## src/rtl/vga_scan_pipeline_pkg.sv

```systemverilog
// Shared timing defaults, sync polarity constants and elaboration helpers for the VGA raster engine.
package vga_scan_pipeline_pkg;

  // 640x480 @ 60 Hz, 25 MHz pixel rate
  localparam int unsigned DefHActive = 640;
  localparam int unsigned DefHFp     = 16;
  localparam int unsigned DefHSync   = 96;
  localparam int unsigned DefHBp     = 48;
  localparam int unsigned DefVActive = 480;
  localparam int unsigned DefVFp     = 10;
  localparam int unsigned DefVSync   = 2;
  localparam int unsigned DefVBp     = 33;

  // Classic VGA modes drive both syncs low while asserted
  localparam logic SyncActiveLow = 1'b0;

  // Control bits that travel down the delay line alongside the VRAM read
  typedef struct packed {
    logic active;
    logic hsync;
    logic vsync;
  } scan_ctl_t;

  // Bits needed to hold 0..value-1; never less than one so a divide-by-1 still has a register
  function automatic int unsigned clog2(input int unsigned value);
    int unsigned width;
    width = 1;
    while ((64'(1) << width) < 64'(value)) width++;
    return width;
  endfunction

  function automatic int unsigned axis_total(input int unsigned active, input int unsigned fp,
                                             input int unsigned sync, input int unsigned bp);
    return active + fp + sync + bp;
  endfunction

endpackage

```

## src/rtl/vga_scan_pipeline_axis_counter.sv

```systemverilog
// One raster axis: position counter with wrap, plus active-area and sync-window decode.
module vga_scan_pipeline_axis_counter
  import vga_scan_pipeline_pkg::*;
#(
  parameter int unsigned Active = 8,
  parameter int unsigned Fp     = 2,
  parameter int unsigned Sync   = 2,
  parameter int unsigned Bp     = 2,
  parameter int unsigned Width  = 4
) (
  input  logic             clk,
  input  logic             reset,
  input  logic             en,
  output logic [Width-1:0] cnt,
  output logic             last,
  output logic             active,
  output logic             sync
);

  localparam int unsigned Total     = axis_total(Active, Fp, Sync, Bp);
  localparam int unsigned SyncStart = Active + Fp;
  localparam int unsigned SyncEnd   = SyncStart + Sync;

  logic [Width-1:0] cnt_q;
  logic [31:0]      cnt_ext;

  // Advance one position per enable, wrapping at the end of the axis
  always_ff @(posedge clk) begin
    if (reset) begin
      cnt_q <= '0;
    end else if (en) begin
      cnt_q <= last ? '0 : cnt_q + Width'(1);
    end
  end

  // Decode in 32 bits so window bounds equal to Total cannot alias
  assign cnt_ext = 32'(cnt_q);
  assign cnt     = cnt_q;
  assign last    = (cnt_ext == Total - 1);
  assign active  = (cnt_ext < Active);
  assign sync    = (cnt_ext >= SyncStart) && (cnt_ext < SyncEnd);

endmodule

```

## src/rtl/vga_scan_pipeline.sv

```systemverilog
// VGA raster engine: divided pixel tick, H/V timing, scaled framebuffer addressing and a
// sync/blank delay line matched to the VRAM read latency.
module vga_scan_pipeline
  import vga_scan_pipeline_pkg::*;
#(
  parameter int unsigned H_ACTIVE   = DefHActive,
  parameter int unsigned H_FP       = DefHFp,
  parameter int unsigned H_SYNC     = DefHSync,
  parameter int unsigned H_BP       = DefHBp,
  parameter int unsigned V_ACTIVE   = DefVActive,
  parameter int unsigned V_FP       = DefVFp,
  parameter int unsigned V_SYNC     = DefVSync,
  parameter int unsigned V_BP       = DefVBp,
  parameter logic        HS_POL     = SyncActiveLow,
  parameter logic        VS_POL     = SyncActiveLow,
  parameter int unsigned CLK_DIV    = 4,
  parameter int unsigned SCALE_LOG2 = 3,
  parameter int unsigned CH_BITS    = 1,
  parameter int unsigned RD_LAT     = 2,
  parameter int unsigned ADDR_W     = 13
) (
  input  logic                 clk,
  input  logic                 reset,
  output logic [ADDR_W-1:0]    rd_addr,
  output logic                 rd_en,
  input  logic [3*CH_BITS-1:0] rd_data,
  input  logic                 blank_req,
  output logic [CH_BITS-1:0]   vga_red,
  output logic [CH_BITS-1:0]   vga_green,
  output logic [CH_BITS-1:0]   vga_blue,
  output logic                 vga_hsync,
  output logic                 vga_vsync,
  output logic                 frame_start
);

  localparam int unsigned H_TOTAL  = axis_total(H_ACTIVE, H_FP, H_SYNC, H_BP);
  localparam int unsigned V_TOTAL  = axis_total(V_ACTIVE, V_FP, V_SYNC, V_BP);
  localparam int unsigned FB_W     = H_ACTIVE >> SCALE_LOG2;
  localparam int unsigned FB_H     = V_ACTIVE >> SCALE_LOG2;
  localparam int unsigned HW       = clog2(H_TOTAL);
  localparam int unsigned VW       = clog2(V_TOTAL);
  localparam int unsigned DIV_W    = clog2(CLK_DIV);
  localparam int unsigned ROW_MASK = (1 << SCALE_LOG2) - 1;

  if (CLK_DIV < 1) begin : g_bad_clk_div
    $error("CLK_DIV must be at least 1");
  end
  if (RD_LAT < 1) begin : g_bad_rd_lat
    $error("RD_LAT must be at least 1");
  end
  if ((64'(1) << ADDR_W) < 64'(FB_W) * 64'(FB_H)) begin : g_bad_addr_w
    $error("ADDR_W too narrow for the framebuffer");
  end

  logic [DIV_W-1:0]  div_q;
  logic              tick;
  logic [HW-1:0]     h_cnt;
  logic [VW-1:0]     v_cnt;
  logic [VW-1:0]     v_next;
  logic              h_last, v_last, h_act, v_act, h_sync, v_sync;
  logic              line_end;
  logic              row_step;
  logic [ADDR_W-1:0] row_base_q;
  scan_ctl_t         ctl0;
  scan_ctl_t         ctl_out;
  scan_ctl_t         dly_q [RD_LAT];
  logic [3*CH_BITS-1:0] rgb_q;
  logic              hsync_q, vsync_q, frame_start_q, blank_q;

  // Pixel-rate divider; tick marks the last clk of each pixel position
  always_ff @(posedge clk) begin
    if (reset || tick) begin
      div_q <= '0;
    end else begin
      div_q <= div_q + DIV_W'(1);
    end
  end
  assign tick = (32'(div_q) == CLK_DIV - 1);

  vga_scan_pipeline_axis_counter #(
    .Active (H_ACTIVE),
    .Fp     (H_FP),
    .Sync   (H_SYNC),
    .Bp     (H_BP),
    .Width  (HW)
  ) u_h_axis (
    .clk    (clk),
    .reset  (reset),
    .en     (tick),
    .cnt    (h_cnt),
    .last   (h_last),
    .active (h_act),
    .sync   (h_sync)
  );

  assign line_end = tick && h_last;

  vga_scan_pipeline_axis_counter #(
    .Active (V_ACTIVE),
    .Fp     (V_FP),
    .Sync   (V_SYNC),
    .Bp     (V_BP),
    .Width  (VW)
  ) u_v_axis (
    .clk    (clk),
    .reset  (reset),
    .en     (line_end),
    .cnt    (v_cnt),
    .last   (v_last),
    .active (v_act),
    .sync   (v_sync)
  );

  // Stage 0: address decode straight from the counters
  assign ctl0    = '{active: h_act && v_act, hsync: h_sync, vsync: v_sync};
  assign rd_en   = ctl0.active;
  assign rd_addr = ctl0.active ? row_base_q + ADDR_W'(h_cnt >> SCALE_LOG2) : '0;

  // A new framebuffer row starts every 2^SCALE_LOG2 lines within the active area
  assign v_next   = v_cnt + VW'(1);
  assign row_step = ((32'(v_next) & ROW_MASK) == 0) && (32'(v_next) < V_ACTIVE);

  // Running row base address, built by accumulation instead of vcnt*FB_W
  always_ff @(posedge clk) begin
    if (reset) begin
      row_base_q <= '0;
    end else if (line_end) begin
      if (v_last) begin
        row_base_q <= '0;
      end else if (row_step) begin
        row_base_q <= row_base_q + ADDR_W'(FB_W);
      end
    end
  end

  // Hold sync/active back by the VRAM latency so they meet rd_data at the output regs
  always_ff @(posedge clk) begin
    if (reset) begin
      for (int i = 0; i < RD_LAT; i++) dly_q[i] <= '0;
    end else begin
      dly_q[0] <= ctl0;
      for (int i = 1; i < RD_LAT; i++) dly_q[i] <= dly_q[i-1];
    end
  end
  assign ctl_out = dly_q[RD_LAT-1];

  // Output pin registers; black outside the active area or on a blanked frame
  always_ff @(posedge clk) begin
    if (reset) begin
      rgb_q   <= '0;
      hsync_q <= ~HS_POL;
      vsync_q <= ~VS_POL;
    end else begin
      rgb_q   <= (ctl_out.active && !blank_q) ? rd_data : '0;
      hsync_q <= ctl_out.hsync ? HS_POL : ~HS_POL;
      vsync_q <= ctl_out.vsync ? VS_POL : ~VS_POL;
    end
  end

  // Frame pulse coincides with the counters sitting at (0,0); blank latches only then
  always_ff @(posedge clk) begin
    if (reset) begin
      frame_start_q <= 1'b0;
      blank_q       <= 1'b0;
    end else begin
      frame_start_q <= line_end && v_last;
      if (frame_start_q) blank_q <= blank_req;
    end
  end

  assign vga_red     = rgb_q[3*CH_BITS-1 -: CH_BITS];
  assign vga_green   = rgb_q[2*CH_BITS-1 -: CH_BITS];
  assign vga_blue    = rgb_q[CH_BITS-1:0];
  assign vga_hsync   = hsync_q;
  assign vga_vsync   = vsync_q;
  assign frame_start = frame_start_q;

endmodule
```

## config.mk

```make
export PLATFORM = asap7
export DESIGN_NAME = vga_scan_pipeline
export DESIGN_NICKNAME = d
export VERILOG_FILES = /design/src/rtl/vga_scan_pipeline_pkg.sv /design/src/rtl/vga_scan_pipeline_axis_counter.sv /design/src/rtl/vga_scan_pipeline.sv
export SDC_FILE = /design/constraint.sdc
export NUM_CORES = 1
export LEC_CHECK = 0
export BUFFER_PORTS_ARGS = -buffer_cell BUFx2_ASAP7_75t_R
export CAP_MARGIN = 20
export CORE_ASPECT_RATIO = 1.25
export CORE_MARGIN = 2.5
export CORE_UTILIZATION = 30
export CORNER = BC
export DETAILED_ROUTE_END_ITERATION = 16
export PLACE_DENSITY = 0.49
export SLEW_MARGIN = 30
export SYNTH_ARGS = -nofsm -noshare
export SYNTH_HDL_FRONTEND = slang
export SYNTH_HIERARCHICAL = 1
export SYNTH_MINIMUM_KEEP_SIZE = 0
export SYNTH_SLANG_ARGS = --single-unit
```

## constraint.sdc

```tcl
# times in ps, capacitances in fF
create_clock -name clk -period 290 [get_ports clk]
set_input_delay 58 -clock clk [delete_from_list [all_inputs] [get_ports clk]]
set_output_delay 58 -clock clk [all_outputs]
set_load 2 [all_outputs]
```

; ---- Yosys cells after proc, flatten, opt, wreduce, memory -nomap -nowiden
; Memory sizes are Yosys's and may differ from the RTL's.
; Index checks and enable logic that the tools add are counted.
; Widths: inputs -> output; s select.
[classes]
n_addsub = 5
reduce_logical = 13
n_eq_ne = 3
bitwise = 3
mux = 12
order_cmp = 7
[ops]
columns = operator, count
row1 = $mux 13, 3
row2 = $logic_not 32->1, 1
row3 = $lt 10x9->1 const B, 3
row4 = $add 10x1->10 const B, 2
row5 = $eq 10x10->1 const B, 2
row6 = $lt 10x10->1 const B, 2
row7 = $mux 10, 2
row8 = $add 13x7->13, 1
row9 = $add 13x7->13 const B, 1
row10 = $ge 10x10->1 const B, 1
row11 = $ge 10x9->1 const B, 1
row12 = $logic_and 1x1->1, 7
row13 = $mux 3, 2
row14 = $mux 1, 5
row15 = $add 2x1->2 const B, 1
row16 = $eq 2x2->1 const B, 1
row17 = $or 1x1->1, 2
row18 = $reduce_and 2->1, 1
row19 = $reduce_bool 2->1, 1
row20 = $reduce_or 2->1, 1
row21 = $logic_not 1->1, 1
row22 = $logic_or 1x1->1, 1
row23 = $not 1->1, 1
[word_totals]
memories = 1
out_inout_bits = 20
regBits = 42
ram_bits = 6
inputBits = 6
[mem_list]
columns = memory, words, width, rd, rd_ports_with_merged_regs, wr, line_no
row1 = dly_q, 2, 3, 2, 0, 2, vga_scan_pipeline.sv:66  ; scan_ctl_t dly_q [RD_LAT];

; ---- Longest topological paths before layout
; Gate-level depths: netlist (run 1).
[logic_depth]
ltp_word = 5
depth_mapped = 9
ltp_nobuf = 8

; ---- Cells and area by module
; The synthesis (run 1) kept the hierarchy.
[modules_own_cells]
columns = mod, n_inst, seq_area_each_um2, cells_each, area_per_inst_um2
row1 = vga_scan_pipeline, 1, 6.998, 161, 20.033
row2 = vga_scan_pipeline_axis_counter at u_v_axis, 1, 2.916, 63, 7.654
row3 = vga_scan_pipeline_axis_counter at u_h_axis, 1, 2.916, 61, 7.538

; ---- Least setup slack after synthesis (run 1)
; OpenSTA, ideal clock, no wires.
[synth_timing]
kind = register to output
from = register u_v_axis.cnt_q[6] (netlist: u_v_axis/cnt[6])
to = output rd_addr[7]
required_ps = 232.0
path_stages_with_launch = 8
arrival_time_ps = 191.1
setup_slack_ps = 40.9
path_cell_list = DFFHQNx1 > OR3x2 > OR2x2 > AND2x2 > NAND2x1 > INVx1 > OA21x2 > OA21x2
[synth_between]
elab_chain_len = 3
[synth_lines]
columns = item, line_no
row1 = "start, declared", vga_scan_pipeline_axis_counter.sv:24  ; logic [Width-1:0] cnt_q;
row2 = "start signal, assigned", vga_scan_pipeline_axis_counter.sv:32  ; cnt_q <= last ? '0 : cnt_q + Width'(1);
row3 = $lt 10x9->1, vga_scan_pipeline_axis_counter.sv:40  ; assign active = (cnt_ext < Active);
row4 = via v_act, vga_scan_pipeline.sv:60  ; logic h_last, v_last, h_act, v_act, h_sync, v_sync;
row5 = $logic_and 1x1->1, vga_scan_pipeline.sv:115  ; assign ctl0 = '{active: h_act && v_act, hsync: h_sync, vsync: v_sync};
row6 = via rd_en, vga_scan_pipeline.sv:25  ; output logic rd_en,
row7 = $mux 13, vga_scan_pipeline.sv:117  ; assign rd_addr = ctl0.active ? row_base_q + ADDR_W'(h_cnt >> SCALE_LOG2) : '0;
row8 = "end, declared", vga_scan_pipeline.sv:24  ; output logic [ADDR_W-1:0] rd_addr,
; The timed path passes the listed nets, and every way through them passes these cells.

; ---- Worst setup path after layout (run 1)
[layout_timing]
from = register row_base_q[5]
to = output rd_addr[12]
[layout_between]
elab_chain_len = 2
[layout_lines]
columns = item, line_no
row1 = "start, declared", vga_scan_pipeline.sv:63  ; logic [ADDR_W-1:0] row_base_q;
row2 = "start signal, assigned", vga_scan_pipeline.sv:131  ; row_base_q <= row_base_q + ADDR_W'(FB_W);
row3 = $add 13x7->13, vga_scan_pipeline.sv:117
row4 = $mux 13, vga_scan_pipeline.sv:117
; Every way passes these cells.

==> metrics, run 1 <==
status finished clean; CTS tree built; die width 14.7 um; total gr overflow 0; buffers and inverters on the worst path 2; drt total wl slightly above 700 um; post-DR vias/cell 6.08; final count of pins violating max slew 0; fin crit period 281 ps; slowest CP cell DFFHQNx2; Hold Buf Count CTS 0; CTS root buf BUFx4; RSZ-0062 raised after global routing no; post-route cell area 41.3 um^2; fmax roughly 3600 MHz; # DRC 0; Power Total 488 uW; Core Footprint 114 um^2; pre-CTS setup slack 21.5 ps; Worst Hold Margin roughly 26 ps; largest net degree at the start of global routing 16; worst hold path class in2reg; Max-slew headroom 0.758; final setup vio count 0; count of final hold-check violations 0; Worst Max-Slew Pin Slew 77.5 ps; Vias 2464; CP Launch Type register; Most Frequent Cell on Critical Path AO31x2; I/O Buffers 25; Num CTS Buffers 5; clk slew on worst S/H paths 21 ps; Die Span Y 17.1 um; critical path's top delay family compound AO/OA/AOI/OAI gates; Max VDD drop 5320 uV; initial DRC count 45; HPWL Detailed 542 um; Placement Cell Area 39.5 um^2; Area Growth Syn to Fin 17.4%; Pre-Repair DR Iteration Count 4; Mapped Area roughly 35 um^2; FP Rows 44; worst path required time 232 ps; M2 WL 293 um; reg2reg setup slack 27 ps; worst-path maximum fanout 8; crit path DAT roughly 220 ps; leakage 27.0 nW; MaxCap Viol Count 0; CP Cell Sequence INVx1 -> AO22x1 -> AO31x2 -> AO31x2 -> AND3x1 -> BUFx2; M4 WL 56 um; number of global-route vias before repair 2290; diode count 0; routed length on M3 336 um; share of cells above drive strength 1 0.353; Setup CP Type reg2out; total global routing track utilization 0.0340; area of the die 251 um^2; gpl congestion between 0.5 and 0.6; Max Used Layer M5; final core utilization 0.362; YS warnings 34; Clock H-tree levels 2; setup_tns 0 ps; Fill cells between 500 and 600; Layout Cells excl Fill 405; # clock sinks 44; power per cell area 11800 mW/mm^2; Initial Util 0.308; Synth Area per Inst roughly 0.12 um^2; cells after synthesis roughly 280; Setup crit end kind output pin; CP max stage delay between 50 and 60 ps; period utilisation layout 0.970; Final Skew 2.50 ps; boundary pin count 26; latest clock arrival within the worst-skew pair 43 ps; Final nets 322; dpl cells about 400; WL/cell roughly 1.7 um; first-pass GRT wire length 1120 um; final setup margin 8.67 ps; syn_nets 290; post-route ant nets 0; Max Root-Sink Buffers 2
## path summary, 6_finish.rpt
path                     end  cells past startpoint             from
min                 rgb_q[0]                      2       rd_data[0]
min reg2reg      dly_q[0][3]                      1      dly_q[0][0]
max              rd_addr[12]                      6    row_base_q[5]
max reg2reg  u_v_axis/cnt[7]                      8  u_h_axis/cnt[1]
## power by group
group	switching, mW	internal, mW
Combinational	0.0161	0.0141
Sequential	0.00451	0.231
Clock	0.0813	0.141
Total	0.102	0.386
## layout make-up
class | count | area [um^2] | share of cell area
clock buffers | 8 | 1.50 | 0.0364
inverters | 50 | 2.26 | 0.0547
multi-input cells | 185 | 19.8 | 0.480
flip-flops and latches | 44 | 12.9 | 0.312
well taps | 88 | 2.57 | 0.0621
repair buffers | 30 | 2.27 | 0.0551
## what timing repair did
item,in CTS,in global routing
setup endpoints to repair,7,6
pin swaps,0,1
cloned,0,0
gates resized for setup,3,6
setup buffers,0,1
## sequential cells by signal, indices dropped and copies added, names as in the netlist, 2 cells and up
| signal | cells |
|---|---|
| u_h_axis/cnt | 10 |
| u_v_axis/cnt | 10 |
| row_base_q | 9 |
| div_q | 2 |
| rgb_q | 3 |
| dly_q | 6 |
## layout by cell type, fill, tap and decap left out, types with 3 or more instances in the layout
cell	instances
AND2x2	23
AND3x1	21
AND3x2	5
AND4x1	6
AND5x1	6
AO21x1	12
AO31x2	3
AO32x1	5
AOI21x1	3
BUFx2	24
BUFx3	6
BUFx4	5
DFFHQNx1	41
DFFHQNx2	3
INVx1	46
INVx2	3
NAND2x1	11
NAND3x1	3
NOR2x1	8
OA211x2	4
OA21x2	7
OAI21x1	7
OR2x2	7
OR3x1	17
OR4x1	8
OR5x1	3
XNOR2x1	3
XNOR2x2	5
## per-layer routing
layer | up-vias | global-route usage
M3 | 76 | 0.0658
M4 | 8 | 0.0143
M1 | 1036 | -
M6 | 0 | 0
M7 | - | 0
M2 | 1344 | 0.0736
M5 | 0 | 0.0115
(Power assumes the default switching activity.)
==> run 2, diff against run 1 <==
- clock period: 290 -> 365 ps (I/O delays scaled with it)
==> run 2 against run 1 <==
Compared with the run above:
- cell area is 1.6% lower
- sequential share of layout area is 0.41 points higher
- clock skew grew 0.43 ps
- register-to-register slack gained 69 ps
- die area unchanged
- worst hold slack better by 8.4 ps
- via count is 4.2% lower
- combinational power fell by 21%
- critical endpoint is now rd_addr[7]
- largest cell class unchanged
- highest routed layer unchanged
==> metrics, run 2 (synthesized netlist as in run 1, its figures left out) <==
Worst Hold Margin 34.1 ps; CTS tree built; gpl congestion 0.525; initial DRC count 34; final setup vio count 0; Setup crit end kind output pin; Fill cells slightly below 600; number of global-route vias before repair ~2200; CP Launch Type register; sw power 84.6 uW; clock share of power 0.455; total global routing track utilization 0.0327; Max-slew headroom 0.764; postcts setup bufs 0; post-DR vias/cell around 6; # clock sinks 44; setup_tns 0 ps; worst hold path class reg2reg; diode count 0; Num CTS Buffers 5; internal power 303 uW; Max VDD drop approximately 2600 uV; Pre-Repair DR Iteration Count 3; # DRC 0; Area Growth Syn to Fin 15.5%; Max Root-Sink Buffers 2; final core utilization 0.356; first-pass GRT wire length 1080 um; boundary pin count 26; FP Rows 44; Die Span Y 17.1 um; MaxCap Viol Count 0; clk slew on worst S/H paths 22 ps; Worst Max-Slew Pin Slew 75.5 ps; share of cells above drive strength 1 0.324; most frequent cells in the layout INVx1 (48), DFFHQNx1 (44), BUFx2 (25), AND2x2 (24), AND3x1 (21); count of final hold-check violations 0; CTS root buf BUFx4; worst path required time 292 ps; total gr overflow 0; Sw Share 0.218; die width 14.7 um; Final Skew around 3 ps; drt total wl 680 um; fmax 2950 MHz; Sequential Area 12.8 um^2; power per cell area ~9500 mW/mm^2; leakage approximately 26 nW; worst-path maximum fanout 9; most common cell after layout, fill and taps aside INVx1; period utilisation layout 0.928; Setup CP Type reg2out; Core Footprint 114 um^2; Gate power share 0.061; Initial Util 0.308; area of the multi-input gates 19.7 um^2; crit path DAT around 270 ps; final count of pins violating max slew 0; sequential share of power 0.483; CTS-repair resized insts 0; Hold Buf Count CTS 0; fin crit period between 300 and 400 ps; HPWL Detailed 528 um; largest net degree at the start of global routing 16; post-route ant nets 0; latest clock arrival within the worst-skew pair 44 ps; I/O Buffers 25; WL/cell 1.70 um; status finished clean; Clock H-tree levels 2; Vias 2360; Final nets 317; RSZ-0062 raised after global routing no; area of the die 251 um^2
==> run 2: cell types whose count changed in the layout (fill, tap and decap cells not counted), moves of 2 or more <==
cell,delta
DFFHQNx2,-3
DFFHQNx1,+3
INVx1,+2
BUFx3,-6
==> run 2: metrics by stage <==
step                      power (mW)  instance area [um^2]  setup slack [ps]  std cells
after global routing           0.398                  40.6              16.2        400
after CTS                      0.391                  40.6              24.4        400
after global placement         0.219                  39.1              77.9        392
final                          0.387                  40.6              26.1        400
after floorplan                0.214                  35.2               101        284
after detailed placement       0.219                  39.1              76.1        392
==> run 2: power groups by stage <==
stage	registers [mW]	clock network (mW)	logic, mW
3_3_place_gp	0.195	0	0.0241
4_1_cts	0.187	0.180	0.0240
2_1_floorplan	0.194	0	0.0196
5_1_grt	0.187	0.185	0.0251
3_5_place_dp	0.195	0	0.0240
6_report	0.187	0.176	0.0238
==> run 2: cell type report <==
class                           count  share of cell area
Multi-Input combinational cell    185               0.485
Sequential cell                    44               0.316
Tap cell                           88              0.0632
Inverter                           50              0.0546
Timing Repair Buffer               25              0.0449
Clock buffer                        7              0.0341
Clock inverter                      1             0.00251
==> run 2: worst paths after layout <==
path / startpoint / to / slack (ps) / depth (start not counted)
worst max-delay path: u_v_axis/cnt[6] / rd_addr[7] / 26 / 8
worst min-delay path: dly_q[0][1] / dly_q[0][4] / 34 / 1
worst max register to register: u_h_axis/cnt[9] / u_v_axis/cnt[7] / 97 / 8
worst min register to register: dly_q[0][1] / dly_q[0][4] / 34 / 1
==> run 2: critical path, cell delays in order (launching register included) <==
cell and delay [ps]:
DFFHQNx1 53, OR3x2 34, OR2x2 22, AND2x2 20
NAND2x1 17, INVx1 26, OA21x2 21, OA21x2 12
BUFx2 15
==> run 2: metal layers <==
| metal | global-route usage | up-vias | wire length [um] |
|---|---|---|---|
| M1 | - | 1026 | - |
| M2 | 0.0735 | 1255 | 288 |
| M3 | 0.0605 | 69 | 320 |
| M4 | 0.0135 | 10 | 53 |
| M5 | 0.0120 | 0 | 18 |
| M6 | 0 | 0 | 0 |
| M7 | 0 | - | 0 |
